### src/rtl/fmul_mant_post_norm_if.sv
`default_nettype none
// +----------------------------------------------------------------------+
// | fmul_mant_post_norm_if                                                |
// | Operand/result handshake bundle for the FP multiply post-normalizer.  |
// | Rev 1.0 - initial release                                             |
// +----------------------------------------------------------------------+
interface fmul_mant_post_norm_if;
  logic        valid_i;
  logic        ready_o;
  logic [7:0]  exp_10_i;
  logic [23:0] fracta_24_i;
  logic [23:0] fractb_24_i;
  logic        sign_i;
  logic [1:0]  exp_ovf_i;
  logic        valid_o;
  logic        ready_i;
  logic [31:0] result_o;
  logic        ovf_o;
  logic        unf_o;

  modport master (
    output valid_i, exp_10_i, fracta_24_i, fractb_24_i, sign_i, exp_ovf_i, ready_i,
    input  ready_o, valid_o, result_o, ovf_o, unf_o
  );

  modport slave (
    input  valid_i, exp_10_i, fracta_24_i, fractb_24_i, sign_i, exp_ovf_i, ready_i,
    output ready_o, valid_o, result_o, ovf_o, unf_o
  );
endinterface
`default_nettype wire

### src/rtl/fmul_mant_post_norm.sv
`default_nettype none
// +----------------------------------------------------------------------+
// | fmul_mant_post_norm                                                   |
// | Iterative mantissa multiply, normalize, round and pack to IEEE single.|
// | Optional macro FMUL_RADIX4_EN: two multiplier bits per MUL cycle.     |
// | Rev 1.0 - initial release                                             |
// +----------------------------------------------------------------------+
module fmul_mant_post_norm #(
  parameter int TRUNC = 0
) (
  input  wire logic             clk_i,
  input  wire logic             rst_n_i,
  fmul_mant_post_norm_if.slave  bus
);

  localparam logic [1:0] S_IDLE = 2'd0;
  localparam logic [1:0] S_MUL  = 2'd1;
  localparam logic [1:0] S_NORM = 2'd2;
  localparam logic [1:0] S_HOLD = 2'd3;

`ifdef FMUL_RADIX4_EN
  localparam logic [4:0] C_LAST_ITER = 5'd11;
`else
  localparam logic [4:0] C_LAST_ITER = 5'd23;
`endif

  logic [1:0]  r_state;
  logic [47:0] r_acc;
  logic [47:0] r_mcand;
  logic [23:0] r_mplr;
  logic [4:0]  r_cnt;
  logic [7:0]  r_exp;
  logic        r_sign;
  logic [1:0]  r_exp_ovf;
  logic [31:0] r_result;
  logic        r_ovf;
  logic        r_unf;
  logic        r_valid;

  logic [47:0] w_addend;
  logic [22:0] w_mant;
  logic        w_guard;
  logic        w_sticky;
  logic        w_inc;
  logic [23:0] w_mant_rnd;
  logic [8:0]  w_e_norm;
  logic [8:0]  w_e_rnd;
  logic [31:0] w_result;
  logic        w_ovf;
  logic        w_unf;

  assign bus.ready_o  = (r_state == S_IDLE);
  assign bus.valid_o  = r_valid;
  assign bus.result_o = r_result;
  assign bus.ovf_o    = r_ovf;
  assign bus.unf_o    = r_unf;

`ifdef FMUL_RADIX4_EN
  always_comb begin
    w_addend = '0;
    case (r_mplr[1:0])
      2'd1:    w_addend = r_mcand;
      2'd2:    w_addend = r_mcand << 1;
      2'd3:    w_addend = (r_mcand << 1) + r_mcand;
      default: w_addend = '0;
    endcase
  end
`else
  assign w_addend = r_mplr[0] ? r_mcand : 48'd0;
`endif

  // Normalization picks the leading one at P[47] or P[46]; rounding carry-out
  // leaves the mantissa field at zero and bumps the exponent instead.
  always_comb begin
    w_e_norm = {1'b0, r_exp};
    w_mant   = '0;
    w_guard  = 1'b0;
    w_sticky = 1'b0;
    if (r_acc[47]) begin
      w_mant   = r_acc[46:24];
      w_guard  = r_acc[23];
      w_sticky = |r_acc[22:0];
      w_e_norm = {1'b0, r_exp} + 9'd1;
    end else begin
      w_mant   = r_acc[45:23];
      w_guard  = r_acc[22];
      w_sticky = |r_acc[21:0];
    end
    w_inc      = (TRUNC == 0) && w_guard && (w_sticky || w_mant[0]);
    w_mant_rnd = {1'b0, w_mant} + {23'd0, w_inc};
    w_e_rnd    = w_mant_rnd[23] ? (w_e_norm + 9'd1) : w_e_norm;

    w_result = '0;
    w_ovf    = 1'b0;
    w_unf    = 1'b0;
    if (r_exp_ovf[1] && r_exp_ovf[0]) begin
      w_result = {r_sign, 8'hFF, 23'h0};
      w_ovf    = 1'b1;
    end else if (r_exp_ovf[1]) begin
      w_result = {r_sign, 31'h0};
      w_unf    = 1'b1;
    end else if (r_acc[47:46] == 2'b00) begin
      w_result = {r_sign, 31'h0};
      w_unf    = (r_acc != 48'd0);
    end else if (w_e_rnd >= 9'd255) begin
      w_result = {r_sign, 8'hFF, 23'h0};
      w_ovf    = 1'b1;
    end else if (w_e_rnd == 9'd0) begin
      w_result = {r_sign, 31'h0};
      w_unf    = 1'b1;
    end else begin
      w_result = {r_sign, w_e_rnd[7:0], w_mant_rnd[22:0]};
    end
  end

  always_ff @(posedge clk_i or negedge rst_n_i) begin
    if (!rst_n_i) begin
      r_state   <= S_IDLE;
      r_acc     <= '0;
      r_mcand   <= '0;
      r_mplr    <= '0;
      r_cnt     <= '0;
      r_exp     <= '0;
      r_sign    <= 1'b0;
      r_exp_ovf <= '0;
      r_result  <= '0;
      r_ovf     <= 1'b0;
      r_unf     <= 1'b0;
      r_valid   <= 1'b0;
    end else begin
      case (r_state)
        S_IDLE: begin
          if (bus.valid_i) begin
            r_acc     <= '0;
            r_mcand   <= {24'd0, bus.fracta_24_i};
            r_mplr    <= bus.fractb_24_i;
            r_cnt     <= '0;
            r_exp     <= bus.exp_10_i;
            r_sign    <= bus.sign_i;
            r_exp_ovf <= bus.exp_ovf_i;
            r_state   <= S_MUL;
          end
        end
        S_MUL: begin
          r_acc <= r_acc + w_addend;
`ifdef FMUL_RADIX4_EN
          r_mplr  <= r_mplr >> 2;
          r_mcand <= r_mcand << 2;
`else
          r_mplr  <= r_mplr >> 1;
          r_mcand <= r_mcand << 1;
`endif
          r_cnt <= r_cnt + 5'd1;
          if (r_cnt == C_LAST_ITER) begin
            r_state <= S_NORM;
          end
        end
        S_NORM: begin
          r_result <= w_result;
          r_ovf    <= w_ovf;
          r_unf    <= w_unf;
          r_valid  <= 1'b1;
          r_state  <= S_HOLD;
        end
        S_HOLD: begin
          if (bus.ready_i) begin
            r_valid <= 1'b0;
            r_state <= S_IDLE;
          end
        end
        default: r_state <= S_IDLE;
      endcase
    end
  end

endmodule
`default_nettype wire
### src/flat_wrapper.sv
// flat-port wrapper written by rule: the top's interface ports become plain ports
module fmul_mant_post_norm_flat 
#(
  parameter int TRUNC = 0
)
  (clk_i, rst_n_i, bus_valid_i, bus_exp_10_i, bus_fracta_24_i, bus_fractb_24_i, bus_sign_i, bus_exp_ovf_i, bus_ready_i, bus_ready_o, bus_valid_o, bus_result_o, bus_ovf_o, bus_unf_o);
  fmul_mant_post_norm_if bus_i ();
  input  wire logic clk_i;
  input  wire logic rst_n_i;
  input wire logic [$bits(bus_i.valid_i)-1:0] bus_valid_i;
  input wire logic [$bits(bus_i.exp_10_i)-1:0] bus_exp_10_i;
  input wire logic [$bits(bus_i.fracta_24_i)-1:0] bus_fracta_24_i;
  input wire logic [$bits(bus_i.fractb_24_i)-1:0] bus_fractb_24_i;
  input wire logic [$bits(bus_i.sign_i)-1:0] bus_sign_i;
  input wire logic [$bits(bus_i.exp_ovf_i)-1:0] bus_exp_ovf_i;
  input wire logic [$bits(bus_i.ready_i)-1:0] bus_ready_i;
  output wire logic [$bits(bus_i.ready_o)-1:0] bus_ready_o;
  output wire logic [$bits(bus_i.valid_o)-1:0] bus_valid_o;
  output wire logic [$bits(bus_i.result_o)-1:0] bus_result_o;
  output wire logic [$bits(bus_i.ovf_o)-1:0] bus_ovf_o;
  output wire logic [$bits(bus_i.unf_o)-1:0] bus_unf_o;
  assign bus_i.valid_i = bus_valid_i;
  assign bus_i.exp_10_i = bus_exp_10_i;
  assign bus_i.fracta_24_i = bus_fracta_24_i;
  assign bus_i.fractb_24_i = bus_fractb_24_i;
  assign bus_i.sign_i = bus_sign_i;
  assign bus_i.exp_ovf_i = bus_exp_ovf_i;
  assign bus_i.ready_i = bus_ready_i;
  assign bus_ready_o = bus_i.ready_o;
  assign bus_valid_o = bus_i.valid_o;
  assign bus_result_o = bus_i.result_o;
  assign bus_ovf_o = bus_i.ovf_o;
  assign bus_unf_o = bus_i.unf_o;
  fmul_mant_post_norm #(.TRUNC(TRUNC)) u_core (.clk_i(clk_i), .rst_n_i(rst_n_i), .bus(bus_i));
endmodule
### config.mk
export PLATFORM = ihp-sg13g2
export DESIGN_NAME = fmul_mant_post_norm_flat
export DESIGN_NICKNAME = d
export VERILOG_FILES = /design/src/rtl/fmul_mant_post_norm_if.sv /design/src/rtl/fmul_mant_post_norm.sv /design/src/flat_wrapper.sv
export SDC_FILE = /design/constraint.sdc
export NUM_CORES = 1
export LEC_CHECK = 0
export BUFFER_PORTS_ARGS = -buffer_cell sg13g2_buf_1
export CAP_MARGIN = 15
export CELL_PAD_IN_SITES_DETAIL_PLACEMENT = 1
export CELL_PAD_IN_SITES_GLOBAL_PLACEMENT = 1
export CORE_MARGIN = 17
export CORE_UTILIZATION = 35
export DETAILED_ROUTE_END_ITERATION = 7
export GPL_ROUTABILITY_DRIVEN = 1
export PLACE_DENSITY = 0.62
export SYNTH_ARGS = -nofsm -noshare
export SYNTH_HDL_FRONTEND = slang
export SYNTH_SLANG_ARGS = --single-unit
### constraint.sdc
create_clock -name clk_i -period 2.1 [get_ports clk_i]
set_clock_uncertainty 0.15 [all_clocks]
set_input_delay 0 -clock clk_i [delete_from_list [all_inputs] [get_ports clk_i]]
set_output_delay 0 -clock clk_i [all_outputs]
set_load 0.005 [all_outputs]
### ihp-sg13g2_excerpts/config.mk
# Excerpt of ihp-sg13g2/config.mk
# A value set with ?= is a default, which the design's own settings replace.
export DONT_USE_CELLS += \
sg13g2_lgcp_1 \
sg13g2_sighold \
sg13g2_slgcp_1 \
sg13g2_dfrbp_2
export MIN_ROUTING_LAYER    ?= Metal2
export MAX_ROUTING_LAYER    ?= Metal5
### ihp-sg13g2_excerpts/tech.lef
# Excerpt of ihp-sg13g2/lef/sg13g2_tech.lef
LAYER Metal2
  TYPE ROUTING ;
  DIRECTION VERTICAL ;
  PITCH 0.48 ;
  WIDTH 0.20 ;
END Metal2
LAYER Metal3
  TYPE ROUTING ;
  DIRECTION HORIZONTAL ;
  PITCH 0.42 ;
  WIDTH 0.20 ;
END Metal3
LAYER Metal4
  TYPE ROUTING ;
  DIRECTION VERTICAL ;
  PITCH 0.48 ;
  WIDTH 0.20 ;
END Metal4
LAYER Metal5
  TYPE ROUTING ;
  DIRECTION HORIZONTAL ;
  PITCH 0.42 ;
  WIDTH 0.20 ;
END Metal5
# Excerpt of ihp-sg13g2/lef/sg13g2_stdcell.lef
SITE CoreSite
  CLASS CORE ;
  SIZE 0.48 BY 3.78 ;
END CoreSite
### ihp-sg13g2_excerpts/setRC.tcl
# Excerpt of ihp-sg13g2/setRC.tcl
# kohm/um and pF/um, for estimates until the routed wires are extracted.
set_layer_rc -layer Metal2 -resistance 2.53519E-03 -capacitance 1.69121E-04
set_layer_rc -layer Metal3 -resistance 1.54329E-03 -capacitance 1.82832E-04
set_layer_rc -layer Metal4 -resistance 6.31424E-04 -capacitance 1.66454E-04
set_layer_rc -layer Metal5 -resistance 6.84051E-04 -capacitance 8.57431E-05
set_wire_rc -signal -resistance 2.07259E-03 -capacitance 1.73072E-04
set_wire_rc -clock -resistance 2.48603E-03 -capacitance 1.44812E-04
### ihp-sg13g2_excerpts/cells.lib
/* Parts of the Liberty data used for synthesis and timing (excerpt, values as in the source). It
   holds, for a selection of cell families, the type with the most total area after synthesis (run
   1). It also covers part of the worst setup path after layout (run 1). Delay tables are given for
   some arcs of that path. Of an arc's conditions, only those that set its delay on the path are
   kept. Other cells, attributes and tables are omitted. */
/* ihp-sg13g2/lib/sg13g2_stdcell_typ_1p20V_25C.lib */
library (sg13g2_stdcell_typ_1p20V_25C) {
  delay_model : table_lookup;
  capacitive_load_unit (1,pf);
  leakage_power_unit : "1pW";
  time_unit : "1ns";
  voltage_unit : "1V";
  input_threshold_pct_fall : 50;
  input_threshold_pct_rise : 50;
  nom_temperature : 25;
  nom_voltage : 1.2;
  output_threshold_pct_fall : 50;
  output_threshold_pct_rise : 50;
  slew_lower_threshold_pct_fall : 20;
  slew_lower_threshold_pct_rise : 20;
  slew_upper_threshold_pct_fall : 80;
  slew_upper_threshold_pct_rise : 80;
  operating_conditions (sg13g2_stdcell_typ_1p20V_25C) {
    process : 1;
    temperature : 25;
    voltage : 1.2;
  }
  lu_table_template (TIMING_DELAY_7x7ds1) {
    variable_1 : input_net_transition;
    variable_2 : total_output_net_capacitance;
  }
  cell (sg13g2_a21oi_1) {
    area : 9.072;
    cell_leakage_power : 114.477;
    pin (Y) {
      direction : "output";
      function : "!((A1*A2)+B1)";
    }
    pin (A1) {
      direction : "input";
      capacitance : 0.00301392;
      rise_capacitance : 0.00298592;
      fall_capacitance : 0.00304192;
    }
    pin (A2) {
      direction : "input";
      capacitance : 0.00304949;
      rise_capacitance : 0.00309582;
      fall_capacitance : 0.00300316;
    }
    pin (B1) {
      direction : "input";
      capacitance : 0.00287829;
      rise_capacitance : 0.0029488;
      fall_capacitance : 0.00280779;
    }
  }
  cell (sg13g2_a221oi_1) {
    area : 14.5152;
    pin (Y) {
      direction : "output";
      function : "!((A1*A2)+(B1*B2)+C1)";
      timing () {
        related_pin : "B2";
        timing_sense : negative_unate;
        timing_type : combinational;
        when : "(A1 * !A2 * B1 * !C1)";
        cell_rise (TIMING_DELAY_7x7ds1) {
          index_1 ("0.0186, 0.0966, 0.174, 0.3294, 0.6408, 1.263, 2.5074");
          index_2 ("0.001, 0.0234, 0.039, 0.0648, 0.108, 0.18, 0.3");
          values ( \
            "0.107336, 0.3069, 0.444153, 0.670791, 1.05023, 1.68157, 2.73412", \
            "0.136267, 0.33759, 0.475176, 0.70241, 1.08132, 1.71433, 2.76564", \
            "0.157489, 0.364341, 0.502094, 0.729024, 1.10886, 1.74051, 2.79396", \
            "0.190059, 0.415989, 0.55627, 0.784059, 1.16386, 1.79589, 2.8489", \
            "0.23475, 0.5061, 0.657984, 0.894278, 1.27707, 1.90975, 2.9628", \
            "0.292029, 0.639331, 0.81966, 1.08393, 1.48967, 2.13348, 3.18669", \
            "0.375875, 0.83052, 1.06028, 1.38107, 1.84952, 2.54799, 3.6347" \
          );
        }
      }
    }
    pin (A1) {
      direction : "input";
      capacitance : 0.00296655;
      rise_capacitance : 0.00294125;
      fall_capacitance : 0.00299185;
    }
    pin (A2) {
      direction : "input";
      capacitance : 0.00300247;
      rise_capacitance : 0.00305076;
      fall_capacitance : 0.00295419;
    }
    pin (B1) {
      direction : "input";
      capacitance : 0.00292453;
      rise_capacitance : 0.00291621;
      fall_capacitance : 0.00293285;
    }
    pin (B2) {
      direction : "input";
      capacitance : 0.00302059;
      rise_capacitance : 0.00308525;
      fall_capacitance : 0.00295594;
    }
    pin (C1) {
      direction : "input";
      capacitance : 0.0028559;
      rise_capacitance : 0.00293337;
      fall_capacitance : 0.00277843;
    }
  }
  cell (sg13g2_and3_1) {
    area : 12.7008;
    pin (X) {
      direction : "output";
      function : "(A*B*C)";
      timing () {
        related_pin : "B";
        timing_sense : positive_unate;
        timing_type : combinational;
        cell_fall (TIMING_DELAY_7x7ds1) {
          index_1 ("0.0186, 0.0966, 0.174, 0.3294, 0.6408, 1.263, 2.5074");
          index_2 ("0.001, 0.0234, 0.039, 0.0648, 0.108, 0.18, 0.3");
          values ( \
            "0.0656577, 0.1233, 0.158554, 0.216025, 0.312122, 0.472035, 0.738394", \
            "0.102498, 0.161188, 0.196473, 0.254147, 0.350312, 0.510173, 0.776378", \
            "0.126763, 0.187159, 0.222501, 0.280332, 0.376346, 0.536444, 0.802641", \
            "0.161503, 0.22569, 0.261164, 0.319097, 0.415339, 0.575236, 0.841622", \
            "0.20901, 0.28044, 0.316142, 0.374215, 0.47055, 0.62985, 0.896479", \
            "0.266823, 0.351106, 0.388785, 0.446504, 0.542639, 0.702145, 0.968107", \
            "0.333945, 0.437544, 0.479415, 0.539161, 0.636429, 0.795597, 1.06211" \
          );
        }
      }
    }
    pin (A) {
      direction : "input";
      capacitance : 0.00253572;
      rise_capacitance : 0.0025286;
      fall_capacitance : 0.00254283;
    }
    pin (B) {
      direction : "input";
      capacitance : 0.00251441;
      rise_capacitance : 0.00255653;
      fall_capacitance : 0.00247229;
    }
    pin (C) {
      direction : "input";
      capacitance : 0.00252248;
      rise_capacitance : 0.00257661;
      fall_capacitance : 0.00246835;
    }
  }
  cell (sg13g2_dfrbpq_1) {
    area : 48.9888;
    cell_leakage_power : 510.516;
    pin (Q) {
      direction : "output";
      function : "IQ";
    }
    pin (CLK) {
      direction : "input";
      capacitance : 0.00276968;
      rise_capacitance : 0.00296935;
      fall_capacitance : 0.00253673;
    }
    pin (D) {
      direction : "input";
      capacitance : 0.00141962;
      rise_capacitance : 0.00140953;
      fall_capacitance : 0.00142972;
    }
    pin (RESET_B) {
      direction : "input";
      capacitance : 0.00508666;
      rise_capacitance : 0.00509659;
      fall_capacitance : 0.00507838;
    }
    ff (IQ,IQN) {
      clear : "RESET_B'";
      clocked_on : "CLK";
      next_state : "D";
    }
  }
  cell (sg13g2_nand2_1) {
    area : 7.2576;
    cell_leakage_power : 81.2456;
    pin (Y) {
      direction : "output";
      function : "!(A*B)";
    }
    pin (A) {
      direction : "input";
      capacitance : 0.00288593;
      rise_capacitance : 0.00292764;
      fall_capacitance : 0.00284422;
    }
    pin (B) {
      direction : "input";
      capacitance : 0.00297812;
      rise_capacitance : 0.00309603;
      fall_capacitance : 0.0028602;
    }
  }
  cell (sg13g2_o21ai_1) {
    area : 9.072;
    cell_leakage_power : 126.64;
    pin (Y) {
      direction : "output";
      function : "!((A1+A2)*B1)";
    }
    pin (A1) {
      direction : "input";
      capacitance : 0.00337155;
      rise_capacitance : 0.00346418;
      fall_capacitance : 0.00327892;
    }
    pin (A2) {
      direction : "input";
      capacitance : 0.0033406;
      rise_capacitance : 0.00352754;
      fall_capacitance : 0.00315366;
    }
    pin (B1) {
      direction : "input";
      capacitance : 0.00320963;
      rise_capacitance : 0.00329962;
      fall_capacitance : 0.00311964;
    }
  }
}
# == Use of the excerpt's cells after synthesis (run 1) ==
# synth_cell_usage
lib_cell,count,total_area_um2
dfrbpq_1,173,8475.1
o21ai_1,264,2395.0
nand2_1,229,1662.0
a21oi_1,131,1188.4
a221oi_1,20,290.3
and3_1,18,228.6
other types (31),1052,10462.0
all cells,1887,24701.4

# == Slew, load and delay along the final worst setup path (run 1) ==
# Extracted parasitics: loads include the wires, and delays are computed at the effective capacitance, not at the whole load.
# layout_launch
path_type,register -> register
launch_clk_at_ns,0.3827
# layout_arcs
lib_cell,pins,edge_in_out,input_wire_delay_ns,input_transition_ns,fanout,load_pF,arc_delay_ns,t_out_ns
dfrbpq_2,CLK -> Q,rise -> fall,0.0000,0.0296,3,0.0161,0.1925,0.5753
buf_8,A -> X,fall -> fall,0.0002,0.0375,6,0.0451,0.0866,0.6620
nand3b_1,A_N -> Y,fall -> fall,0.0028,0.0323,2,0.0091,0.1314,0.7962
and3_1,B -> X,fall -> fall,0.0001,0.0991,1,0.0054,0.1148,0.9110
a221oi_1,C1 -> Y,fall -> rise,0.0001,0.0295,3,0.0146,0.1666,1.0777
buf_1,A -> X,rise -> rise,0.0002,0.2418,2,0.0084,0.1390,1.2169
nand4_1,B -> Y,rise -> fall,0.0001,0.0494,2,0.0096,0.1509,1.3679
and4_1,A -> X,fall -> fall,0.0001,0.1588,1,0.0038,0.1250,1.4929
and3_1,C -> X,fall -> fall,0.0000,0.0290,1,0.0050,0.0847,1.5777
a221oi_1,B2 -> Y,fall -> rise,0.0000,0.0292,1,0.0172,0.2559,1.8337
buf_2,A -> X,rise -> rise,0.0004,0.2718,2,0.0085,0.1521,1.9862
nand4_1,A -> Y,rise -> fall,0.0001,0.0395,1,0.0040,0.0886,2.0750
o21ai_1,B1 -> Y,fall -> rise,0.0000,0.0880,5,0.0268,0.1537,2.2287
buf_1,A -> X,rise -> rise,0.0005,0.2891,1,0.0037,0.1337,2.3629
buf_2,A -> X,rise -> rise,0.0000,0.0354,2,0.0094,0.0771,2.4400
o21ai_1,A2 -> Y,rise -> fall,0.0001,0.0309,1,0.0041,0.0562,2.4963
o21ai_1,B1 -> Y,fall -> rise,0.0000,0.0586,1,0.0068,0.0612,2.5576
xnor2_1,B -> Y,rise -> rise,0.0001,0.1061,1,0.0047,0.1142,2.6718
a22oi_1,B2 -> Y,rise -> fall,0.0000,0.0805,1,0.0038,0.0681,2.7400
inv_1,A -> Y,fall -> rise,0.0000,0.0721,1,0.0032,0.0415,2.7815
# layout_capture
arrival_ns,2.7815
t_required_ns,2.2166
setup_slack_ns,-0.5650

==> results of run 1 <==
-- metal layers --
layer	part of all wire, %	global-route usage, %	routed length (µm)	vias up
Metal1	-	-	-	7816
Metal2	55	23.73	35820	7080
Metal3	42	14.66	27640	305
Metal4	2.7	0	1748	5
Metal5	0.058	0	38	-
-- sequential cells by signal (all words and copies together), names as in the netlist --
signal and cells:
u_core.r_sign 1, u_core.bus.unf_o 1, u_core.r_mcand 48, u_core.r_cnt 5
u_core.r_state 2, u_core.bus.ovf_o 1, u_core.r_acc 48, u_core.r_exp 8
u_core.r_exp_ovf 2, u_core.bus.valid_o 1, u_core.r_mplr 24, u_core.bus.result_o 32
-- kinds of logic after synthesis --
group | share of synthesized area, %
compound gates | 22.27
xor+xnor | 5.347
buf+inv | 11.77
flops | 34.31
mux | 2.439
simple gates | 23.86
-- power by group through the flow --
stage	clock, mW	sequential [mW]	combinational [mW]
6_report	3.45	7.40	9.64
5_1_grt	3.67	7.55	10.8
4_1_cts	3.49	7.40	9.36
3_5_place_dp	0	7.41	9.00
3_3_place_gp	0	7.35	8.75
2_1_floorplan	0	6.79	6.55
-- Yosys cell counts (16+ instances only) --
library cell | number | share of area (%)
sg13g2_nand2b_1 | 21 | 0.77
sg13g2_xor2_1 | 43 | 2.5
sg13g2_and3_1 | 18 | 0.93
sg13g2_mux2_1 | 30 | 2.2
sg13g2_and2_1 | 62 | 2.3
sg13g2_a22oi_1 | 91 | 4.0
sg13g2_o21ai_1 | 264 | 9.7
sg13g2_nand2_1 | 229 | 6.7
sg13g2_nor2_1 | 99 | 2.9
sg13g2_a221oi_1 | 20 | 1.2
sg13g2_nand4_1 | 32 | 1.4
sg13g2_buf_2 | 59 | 2.2
sg13g2_nand3_1 | 75 | 2.8
sg13g2_nor3_1 | 32 | 1.2
sg13g2_inv_1 | 98 | 2.2
sg13g2_buf_8 | 18 | 1.7
sg13g2_nor2b_1 | 43 | 1.6
sg13g2_dfrbpq_1 | 173 | 34
sg13g2_buf_1 | 160 | 4.7
sg13g2_a21oi_1 | 131 | 4.8
sg13g2_xnor2_1 | 48 | 2.8
sg13g2_nor4_1 | 19 | 0.84
sg13g2_or2_1 | 20 | 0.73
sg13g2_buf_4 | 16 | 0.94
sg13g2_a21o_1 | 47 | 2.4
-- final cells by class --
class                   instances  share of cell area, %
inverters                     101                  1.748
multi-input cells            1360                  42.74
clock buffers                  49                  4.736
repair buffers                836                  23.79
flip-flops and latches        173                  26.76
clock inverters                13                 0.2228
-- what timing repair did --
action | 4_1_cts | 5_1_grt
endpoints found under the hold margin | 68 | 1
gates resized for setup | 71 | 74
cloned | 0 | 0
endpoints found under the setup margin | 67 | 69
pin swaps | 51 | 77
setup buffers | 53 | 68
hold buffers | 77 | 1
-- metrics by stage --
stage	hold slack, ns	power [mW]	util, %	TNS (ns)	std cells
after floorplan	-0.05299	13.34	-	-3.143	1887
after detailed placement	0.04039	16.41	40.00	-21.73	2313
after global routing	0.01189	21.99	45.96	-30.59	2532
after CTS	0.001230	20.24	44.98	-16.78	2500
final	0.04709	20.48	45.96	-20.45	2532
after global placement	0.04075	16.10	40.00	-17.77	2313
-- critical path, stage by stage, from the launching register on --
cell	delay, ns
sg13g2_dfrbpq_2	0.19
sg13g2_buf_8	0.09
sg13g2_nand3b_1	0.13
sg13g2_and3_1	0.11
sg13g2_a221oi_1	0.17
sg13g2_buf_1	0.14
sg13g2_nand4_1	0.15
sg13g2_and4_1	0.12
sg13g2_and3_1	0.08
sg13g2_a221oi_1	0.26
sg13g2_buf_2	0.15
sg13g2_nand4_1	0.09
sg13g2_o21ai_1	0.15
sg13g2_buf_1	0.13
sg13g2_buf_2	0.08
sg13g2_o21ai_1	0.06
sg13g2_o21ai_1	0.06
sg13g2_xnor2_1	0.11
sg13g2_a22oi_1	0.07
sg13g2_inv_1	0.04
-- worst paths after layout --
path / startpoint / endpoint / slack [ns] / cells after the start
worst max-delay path: u_core.r_mplr[0]$_DFFE_PN0P_ / u_core.r_acc[43]$_DFFE_PN0P_ / -0.56 / 19
worst min-delay path: bus_fracta_24_i[14] / u_core.r_mcand[14]$_DFFE_PN0P_ / 0.05 / 4
worst max register to register: u_core.r_mplr[0]$_DFFE_PN0P_ / u_core.r_acc[43]$_DFFE_PN0P_ / -0.56 / 19
worst min register to register: u_core.bus.result_o[0]$_DFFE_PN0P_ / u_core.bus.result_o[0]$_DFFE_PN0P_ / 0.13 / 2
max in group asynchronous: rst_n_i / u_core.r_acc[38]$_DFFE_PN0P_ / 0.97 / 4
min in group asynchronous: rst_n_i / u_core.r_mcand[0]$_DFFE_PN0P_ / 0.26 / 2
==> Flow_metrics.wiki, run 1 <==
{| class="wikitable"
! Metric !! Value
|-
| Leakage dissipation || 2274 nW
|-
| Critical path data required time || 2.22 ns
|-
| P&R area growth vs syn || 28.56%
|-
| Number of buffers created by CTS || 49
|-
| Register share of total power || 36.1%
|-
| Endpoints failing hold || 0
|-
| Endpoint class of the critical path || flop
|-
| Classification of the worst setup path || reg -> reg
|-
| Number of placed I/O pins || 99
|-
| Die X || 299.7 µm
|-
| Maximum capacitance violations || 0
|-
| Slew of the pin with the lowest slew margin || 0.3021 ns
|-
| Peak Freq || 375.2 MHz
|-
| Sum of routed wire length over all layers || 65250 µm
|-
| Number of clock sinks seen by CTS || 173
|-
| Most used flip-flop cell after synthesis || sg13g2_dfrbpq_1
|-
| Maximum number of pins on one net before global-route repair || 17
|-
| Share of power burned in combinational logic || 47.1%
|-
| Via count of the routed design || 15206
|-
| Peak supply drop || 0.02315 V
|-
| Clock latency reported for the late side of the worst-skew pair || 0.39 ns
|-
| Wire length of the first global-routing pass || 102100 µm
|-
| Starting Density || 35.75%
|-
| Drt first-iter violations || 734
|-
| Cell variety after synth || 37
|-
| Synthesized area per cell || 13.09 µm²
|-
| Switching fraction of total power || 36.29%
|-
| I/O Buffers || 98
|-
| Die Height || 299.7 µm
|-
| Antenna diodes || 0
|-
| Share of cells above drive strength 1 || 9.834%
|-
| Count of pins over their slew limit || 0
|-
| Number of max-fanout violations in the final report || 1
|-
| Final RePlAce weighted congestion || 0.4857
|-
| Setup-failing EPs final || 64
|-
| Shortest period the worst path allows || 2.665 ns
|-
| Seq. cell area || 8500 µm²
|-
| Total track usage || 9.375%
|-
| Commonest cells after routing, fill and taps aside || sg13g2_buf_1, sg13g2_o21ai_1, sg13g2_nand2_1
|-
| Combined area of the multi-input logic cells || 13580 µm²
|-
| Post-synthesis cell area || 24700 µm²
|-
| Overall die area || 89810 µm²
|-
| Routed vias/inst || 6.006
|-
| Post-DP HPWL || 49710 µm
|-
| Result of the run || finished, violations left
|-
| Initial antenna violation count || 0
|-
| Portion of the clock cycle consumed by the worst path in the final layout || 126.9%
|-
| Routed Antenna Nets || 0
|-
| Total Nets Final || 2584
|-
| Fill cell count || 5090
|-
| Part of the Yosys area used for sequential elements || 34.31%
|-
| Leftover overflow at the end of global routing || 0
|-
| Share of total power in the clock network || 16.8%
|-
| Internal power component || 13.05 mW
|-
| Synthesized netlist cell count || 1887
|-
| Post-route worst setup slack || -0.5650 ns
|-
| Placed Instance Area || 27640 µm²
|-
| TritonCTS clock tree || done
|-
| Total DRC errors in the routed layout || 0
|-
| Detailed-router iteration count before antenna repair || 5
|-
| Switching power total || 7.432 mW
|-
| Tapcells inserted || 0
|-
| Classification of the worst-slack hold path || in -> reg
|-
| RSZ-0062 raised after global routing || true
|-
| Most frequent standard cell in the layout excluding fill and tap cells || sg13g2_buf_1
|-
| Post-route design area || 31760 µm²
|-
| Clock-pin slew of the registers on the worst-case setup and hold paths || 0.03 ns
|-
| Pwr Density || 644.8 nW/µm²
|-
| Number of register bits inferred by synthesis || 173
|-
| Root buf cell || sg13g2_buf_8
|-
| Std cell rows || 69
|-
| Area of the core region || 69110 µm²
|-
| Number of warnings printed during yosys synthesis || 1
|-
| Post-Place Worst Slack || -0.5839 ns
|-
| Relative max-transition margin || 87.95%
|-
| Arrival @ worst endpoint || 2.78 ns
|-
| H-tree levels || 5
|-
| DR WL/cell || 25.77 µm
|-
| Net count after synthesis || 1950
|-
| Clock Tree Buf Depth || 3
|-
| Crit start category || flop
|-
| Violated checks || max-fanout violations, negative setup slack
|-
| Number of global-route vias before repair || 15571
|-
| Max FO, Critical Path || 6
|}
Power figures use the tool's default switching activity.
==> run 2: changes to the inputs <==
- PLACE_DENSITY: 0.62 -> 0.6
- TNS_END_PERCENT: not set -> 1
- clock period: 2.1 -> 2.9 ns (I/O delays scaled with it)
==> Flow_metrics.wiki, run 2 (synthesized netlist as in run 1, its figures left out) <==
{| class="wikitable"
! Metric !! Value
|-
| Count of pins over their slew limit || 0 (unchanged)
|-
| Clock-pin slew of the registers on the worst-case setup and hold paths || 0.03 ns (about the same)
|-
| Maximum capacitance violations || 0 (unchanged)
|-
| Clock latency reported for the late side of the worst-skew pair || 0.39 ns (about the same)
|-
| Std cell rows || 69 (unchanged)
|-
| Combined buffer and inverter count along the critical path || 1 (was 6)
|-
| Pwr Density || 490.0 nW/µm² (was 644.8 nW/µm²)
|-
| Max FO, Critical Path || 5 (was 6)
|-
| Overall die area || 89810 µm² (unchanged)
|-
| Via count of the routed design || 13590 (was 15206)
|-
| Delay-heaviest family, CP || compound AO/OA/AOI/OAI gates (unchanged)
|-
| Classification of the worst-slack hold path || in -> reg (unchanged)
|-
| Starting Density || 35.75% (unchanged)
|-
| Count of placed standard cells including taps || 1983 (was 2313)
|-
| DR WL/cell || 28.32 µm (was 25.77 µm)
|-
| Total DRC errors in the routed layout || 0 (unchanged)
|-
| Initial antenna violation count || 0 (unchanged)
|-
| Endpoint class of the critical path || flop (unchanged)
|-
| Fill cell count || 5047 (was 5090)
|-
| TritonCTS clock tree || done (unchanged)
|-
| Placed Instance Area || 24970 µm² (was 27640 µm²)
|-
| I/O Buffers || 98 (unchanged)
|-
| Number of max-fanout violations in the final report || 1 (unchanged)
|-
| Total track usage || 8.766% (was 9.375%)
|-
| Peak Freq || 371.6 MHz (was 375.2 MHz)
|-
| Shortest period the worst path allows || 2.691 ns (was 2.665 ns)
|-
| Endpoints failing hold || 0 (unchanged)
|-
| Arrival @ worst endpoint || 2.80 ns (was 2.78 ns)
|-
| Antenna diodes || 0 (unchanged)
|-
| Leakage dissipation || 2523 nW (was 2274 nW)
|-
| Leftover overflow at the end of global routing || 0 (unchanged)
|-
| Core Util, Final || 40.48% (was 45.96%)
|-
| Relative max-transition margin || 80.62% (was 87.95%)
|-
| Commonest cells after routing, fill and taps aside || sg13g2_buf_1, sg13g2_o21ai_1, sg13g2_nand2_1 (unchanged)
|-
| Peak supply drop || 0.01055 V (was 0.02315 V)
|-
| Largest incremental delay on the critical path || 0.27 ns (was 0.26 ns)
|-
| Crit start category || flop (unchanged)
|-
| Drt first-iter violations || 626 (was 734)
|-
| RSZ-0062 raised after global routing || true (unchanged)
|-
| Routed Antenna Nets || 0 (unchanged)
|-
| Result of the run || finished, violations left (unchanged)
|-
| Classification of the worst setup path || reg -> reg (unchanged)
|-
| Tapcells inserted || 0 (unchanged)
|-
| Cell repeated most along the worst path || sg13g2_o21ai_1 (unchanged)
|-
| Post-Place Worst Slack || -0.03898 ns (was -0.5839 ns)
|-
| Portion of the clock cycle consumed by the worst path in the final layout || 92.81% (was 126.9%)
|-
| Sum of routed wire length over all layers || 60440 µm (was 65250 µm)
|-
| Detailed-router iteration count before antenna repair || 4 (was 5)
|-
| Setup-failing EPs final || 0 (was 64)
|-
| P&R area growth vs syn || 13.23% (was 28.56%)
|-
| Critical path data required time || 3.01 ns (was 2.22 ns)
|-
| Final RePlAce weighted congestion || 0.4886 (was 0.4857)
|-
| Wire length of the first global-routing pass || 94840 µm (was 102100 µm)
|-
| Cell with the biggest individual delay on the critical path || sg13g2_nand3b_1 (was sg13g2_a221oi_1)
|-
| Number of buffers created by CTS || 49 (unchanged)
|-
| Total Nets Final || 2186 (was 2584)
|-
| Root buf cell || sg13g2_buf_8 (unchanged)
|-
| Number of clock sinks seen by CTS || 173 (unchanged)
|-
| Post-DP HPWL || 47020 µm (was 49710 µm)
|-
| Maximum number of pins on one net before global-route repair || 17 (unchanged)
|-
| Slew of the pin with the lowest slew margin || 0.4860 ns (was 0.3021 ns)
|-
| Number of placed I/O pins || 99 (unchanged)
|-
| Routed vias/inst || 6.368 (was 6.006)
|-
| Share of cells above drive strength 1 || 4.311% (was 9.834%)
|-
| Clock Tree Buf Depth || 3 (unchanged)
|-
| Register-to-Register Setup Slack || 0.21 ns (was -0.56 ns)
|-
| Area of the core region || 69110 µm² (unchanged)
|-
| Die Height || 299.7 µm (unchanged)
|-
| Post-route worst setup slack || 0.2086 ns (was -0.5650 ns)
|-
| Violated checks || max-fanout violations (was max-fanout violations, negative setup slack)
|-
| Non-filler instance count after layout || 2134 (was 2532)
|-
| Die X || 299.7 µm (unchanged)
|-
| Post-route design area || 27970 µm² (was 31760 µm²)
|-
| Chain of cells forming the critical path || a22oi_1 > or3_1 > a221oi_1 > o21ai_1 > or4_1 > a221oi_1 > buf_2 > a221oi_1 > nand3b_1 > a21oi_2 > o21ai_1 > mux2_2 > and3_1 > o21ai_1 > o21ai_1 (was buf_8 > nand3b_1 > and3_1 > a221oi_1 > buf_1 > nand4_1 > and4_1 > and3_1 > a221oi_1 > buf_2 > nand4_1 > o21ai_1 > buf_1 > buf_2 > o21ai_1 > o21ai_1 > xnor2_1 > a22oi_1 > inv_1)
|-
| Most frequent standard cell in the layout excluding fill and tap cells || sg13g2_buf_1 (unchanged)
|-
| Number of global-route vias before repair || 14228 (was 15571)
|-
| H-tree levels || 5 (unchanged)
|}
run 2: cell types whose count changed in the layout (fill, tap and decap cells not counted), sizes merged:
cell | before | now
buf | 807 | 403
dlygate4sd3 | 78 | 84
run 2: what timing repair did:
item | 4_1_cts | 5_1_grt
endpoints found under the hold margin | 73 | 0
setup endpoints to repair | 2 | 28
hold buffers | 84 | 0
pin swaps | 1 | 2
setup buffers | 2 | 3
gates resized for setup | 0 | 6
run 2: final cells by class:
cell class / count / area [µm²] / area share, %
repair buffers: 438 / 4035 / 14.42
multi-input cells: 1360 / 13330 / 47.65
inverters: 101 / 555.2 / 1.985
flip-flops and latches: 173 / 8479 / 30.31
clock buffers: 49 / 1504 / 5.377
clock inverters: 13 / 70.76 / 0.2530
run 2: worst paths after layout:
kind	start	end	cells past startpoint
max	u_core.r_mcand[1]$_DFFE_PN0P_	u_core.r_acc[46]$_DFFE_PN0P_	15
max reg2reg	u_core.r_mcand[1]$_DFFE_PN0P_	u_core.r_acc[46]$_DFFE_PN0P_	15
min reg2reg	u_core.bus.result_o[15]$_DFFE_PN0P_	u_core.bus.result_o[15]$_DFFE_PN0P_	2
min	bus_fracta_24_i[15]	u_core.r_mcand[15]$_DFFE_PN0P_	4
min in group asynchronous	rst_n_i	u_core.r_mplr[7]$_DFFE_PN0P_	2
max in group asynchronous	rst_n_i	u_core.r_acc[10]$_DFFE_PN0P_	5
run 2: per-stage QoR:
| stage | TNS (ns) | power (mW) | hold slack, ns |
|---|---|---|---|
| floorplan | 0 | 9.605 | -0.05299 |
| global placement | 0 | 10.97 | 0.04083 |
| detailed placement | -0.05138 | 11.11 | 0.04157 |
| CTS | 0 | 13.77 | 0.0009009 |
| global route | -0.0008664 | 14.71 | 0.0007759 |
| finish | 0 | 13.71 | 0.03993 |
run 2: where the power goes:
group / switching [mW] / total [mW] / internal [mW]
logic: 3.41 / 5.72 / 2.31
clock network: 0.848 / 2.50 / 1.65
registers: 0.766 / 5.48 / 4.72
total: 5.02 / 13.7 / 8.68
run 2: worst min-delay path: cells and delay by family:
kind / cells / cell delay (ns)
buf+inv: 2 / 0.43
compound gates: 2 / 0.12
run 2: metal layers:
metal   vias up  GRT usage, %  wire [µm]
Metal1     7024             -          -
Metal3      208         14.63      27620
Metal4        0       0.08053       1267
Metal5        -             0          0
Metal2     6358         20.95      31560
==> run 3: changes to the inputs <==
--- a/config.mk
+++ b/config.mk
@@ -12,4 +12,5 @@
 export CORE_MARGIN = 17
 export CORE_UTILIZATION = 35
+export CTS_BUF_LIST = sg13g2_buf_4
 export DETAILED_ROUTE_END_ITERATION = 7
 export GPL_ROUTABILITY_DRIVEN = 1
--- a/constraint.sdc
+++ b/constraint.sdc
@@ -3,3 +3,3 @@
 set_input_delay 0 -clock clk_i [delete_from_list [all_inputs] [get_ports clk_i]]
 set_output_delay 0 -clock clk_i [all_outputs]
-set_load 0.005 [all_outputs]
+set_load 0.02 [all_outputs]
==> Flow_metrics.wiki, run 3 (synthesized netlist as in run 1, its figures left out) <==
{| class="wikitable"
! Metric !! Value
|-
| Combined area of the multi-input logic cells || 13330 µm² (unchanged)
|-
| Result of the run || finished, violations left (unchanged)
|-
| Share of cells above drive strength 1 || 4.294% (was 4.311%)
|-
| P&R area growth vs syn || 12.15% (was 13.23%)
|-
| Routed vias/inst || 6.362 (was 6.368)
|-
| Die Height || 299.7 µm (unchanged)
|-
| Area of the core region || 69110 µm² (unchanged)
|-
| TritonCTS clock tree || done (unchanged)
|-
| Fill cell count || 5109 (was 5047)
|-
| Initial antenna violation count || 0 (unchanged)
|-
| Most frequent standard cell in the layout excluding fill and tap cells || sg13g2_buf_1 (unchanged)
|-
| Relative max-transition margin || 80.54% (was 80.62%)
|-
| Tapcells inserted || 0 (unchanged)
|-
| Cell with the biggest individual delay on the critical path || sg13g2_dfrbpq_2 (was sg13g2_nand3b_1)
|-
| Overall die area || 89810 µm² (unchanged)
|-
| Final-layout setup total negative slack || 0 ns (unchanged)
|-
| Number of global-route vias before repair || 14346 (was 14228)
|-
| Final RePlAce weighted congestion || 0.4886 (unchanged)
|-
| Starting Density || 35.75% (unchanged)
|-
| Leftover overflow at the end of global routing || 0 (unchanged)
|-
| Metal4 wire len || 1120 µm (was 1267 µm)
|-
| Violated checks || max-fanout violations (unchanged)
|-
| Wire length of the first global-routing pass || 95820 µm (was 94840 µm)
|-
| Overall power consumption || 12.66 mW (was 13.71 mW)
|-
| Cell repeated most along the worst path || sg13g2_nand4_1 (was sg13g2_o21ai_1)
|-
| Number of placed I/O pins || 99 (unchanged)
|-
| Post-route design area || 27710 µm² (was 27970 µm²)
|-
| Pwr Density || 457.0 nW/µm² (was 490.0 nW/µm²)
|-
| Number of clock sinks seen by CTS || 173 (unchanged)
|-
| Total track usage || 8.852% (was 8.766%)
|-
| Leakage dissipation || 2515 nW (was 2523 nW)
|-
| Commonest cells after routing, fill and taps aside || sg13g2_buf_1, sg13g2_o21ai_1, sg13g2_nand2_1 (unchanged)
|-
| Std cell rows || 69 (unchanged)
|-
| Portion of the clock cycle consumed by the worst path in the final layout || 93.97% (was 92.81%)
|-
| Wire length on Metal3 || 27760 µm (was 27620 µm)
|-
| Post-DP HPWL || 47020 µm (unchanged)
|-
| Peak supply drop || 0.006778 V (was 0.01055 V)
|-
| Total DRC errors in the routed layout || 0 (unchanged)
|-
| Peak Freq || 366.9 MHz (was 371.6 MHz)
|-
| Placed Instance Area || 24970 µm² (unchanged)
|-
| Clock Tree Buf Depth || 3 (unchanged)
|-
| Wire length the detailed router placed on Metal2 || 32440 µm (was 31560 µm)
|-
| Critical path data required time || 3.05 ns (was 3.01 ns)
|-
| Non-filler instance count after layout || 2166 (was 2134)
|-
| RSZ-0062 raised after global routing || true (unchanged)
|-
| Sum of routed wire length over all layers || 61330 µm (was 60440 µm)
|-
| Max FO, Critical Path || 8 (was 5)
|-
| Root buf cell || sg13g2_buf_4 (was sg13g2_buf_8)
|-
| Count of placed standard cells including taps || 1983 (unchanged)
|-
| Routed Antenna Nets || 0 (unchanged)
|-
| Chain of cells forming the critical path || buf_8 > buf_8 > buf_2 > nand4_1 > nand3_1 > nand2_1 > nor4_1 > a22oi_1 > a221oi_1 > buf_2 > nand4_1 > o21ai_1 > nand4_1 > nand4_1 > xor2_1 > nor3_1 > nand3b_1 (was a22oi_1 > or3_1 > a221oi_1 > o21ai_1 > or4_1 > a221oi_1 > buf_2 > a221oi_1 > nand3b_1 > a21oi_2 > o21ai_1 > mux2_2 > and3_1 > o21ai_1 > o21ai_1)
|-
| Number of max-fanout violations in the final report || 1 (unchanged)
|-
| Endpoints failing hold || 0 (unchanged)
|-
| Maximum capacitance violations || 0 (unchanged)
|-
| Register-to-Register Setup Slack || 0.17 ns (was 0.21 ns)
|-
| I/O Buffers || 98 (unchanged)
|-
| Total Nets Final || 2218 (was 2186)
|-
| Die X || 299.7 µm (unchanged)
|-
| Arrival @ worst endpoint || 2.87 ns (was 2.80 ns)
|-
| Detailed-router iteration count before antenna repair || 4 (unchanged)
|-
| Classification of the worst-slack hold path || in -> reg (unchanged)
|-
| Crit start category || flop (unchanged)
|-
| Seq. cell area || 8481 µm² (was 8479 µm²)
|-
| Drt first-iter violations || 667 (was 626)
|-
| Count of pins over their slew limit || 0 (unchanged)
|-
| Slew of the pin with the lowest slew margin || 0.4879 ns (was 0.4860 ns)
|-
| Via count of the routed design || 13780 (was 13590)
|-
| Clock-pin slew of the registers on the worst-case setup and hold paths || 0.06 ns (was 0.03 ns)
|-
| Endpoint class of the critical path || flop (unchanged)
|-
| Classification of the worst setup path || reg -> reg (unchanged)
|-
| Core Util, Final || 40.09% (was 40.48%)
|-
| Shortest period the worst path allows || 2.725 ns (was 2.691 ns)
|-
| Largest incremental delay on the critical path || 0.24 ns (was 0.27 ns)
|-
| Maximum number of pins on one net before global-route repair || 17 (unchanged)
|-
| Setup-failing EPs final || 0 (unchanged)
|-
| H-tree levels || 5 (unchanged)
|-
| DR WL/cell || 28.31 µm (was 28.32 µm)
|-
| Number of buffers created by CTS || 49 (unchanged)
|-
| Antenna diodes || 0 (unchanged)
|-
| Clock latency reported for the late side of the worst-skew pair || 0.43 ns (was 0.39 ns)
|}
run 3: repair_timing:
item                                    in CTS  in global routing
endpoints found under the setup margin       2                 29
hold buffers                               116                  0
resized for setup                            0                  7
setup buffers                                2                  3
endpoints found under the hold margin       84                  0
pin swaps                                    1                  2
run 3: power breakdown:
part	internal [mW]	switching, mW
clock network	0.633	0.661
logic	2.34	3.55
registers	4.70	0.771
total	7.67	4.98
run 3: worst paths after layout:
path | from | endpoint | cells after the start
setup / recovery | u_core.r_mplr[0]$_DFFE_PN0P_ | u_core.r_acc[45]$_DFFE_PN0P_ | 17
hold / removal | bus_fracta_24_i[18] | u_core.r_mcand[18]$_DFFE_PN0P_ | 6
min in group asynchronous | rst_n_i | u_core.r_mplr[7]$_DFFE_PN0P_ | 2
setup reg to reg | u_core.r_mplr[0]$_DFFE_PN0P_ | u_core.r_acc[45]$_DFFE_PN0P_ | 17
max in group asynchronous | rst_n_i | u_core.r_acc[11]$_DFFE_PN0P_ | 5
hold reg to reg | u_core.bus.result_o[11]$_DFFE_PN0P_ | u_core.bus.result_o[11]$_DFFE_PN0P_ | 2
run 3: metrics by stage:
| stage | worst slack (ns) | hold WS (ns) |
|---|---|---|
| detailed placement | -0.03898 | 0.04157 |
| floorplan | 0.5566 | -0.05299 |
| global route | -0.02472 | 0.007723 |
| global placement | 0.02452 | 0.04083 |
| CTS | 0.06227 | 0.003314 |
| finish | 0.1748 | 0.05274 |
run 3: routing by layer:
metal / vias to the layer above / track usage [%] / share of wire [%]
Metal5: - / 0 / 0.018
Metal2: 6491 / 21.36 / 53
Metal1: 7083 / - / -
Metal4: 2 / 0 / 1.8
Metal3: 204 / 14.67 / 45
run 3: area by class of cell:
type,instances,area share [%]
Clock buffer,49,2.567
Clock inverter,13,0.2554
Inverter,101,2.004
Multi-Input combinational cell,1360,48.11
Sequential cell,173,30.61
Timing Repair Buffer,470,16.45
run 3: worst max-delay path: cells and delay by family (launching register included):
| family | cells | cell delay, ns |
|---|---|---|
| buf+inv | 4 | 0.44 |
| simple gates | 9 | 1.12 |
| flops | 1 | 0.24 |
| xor+xnor | 1 | 0.14 |
| compound gates | 3 | 0.50 |
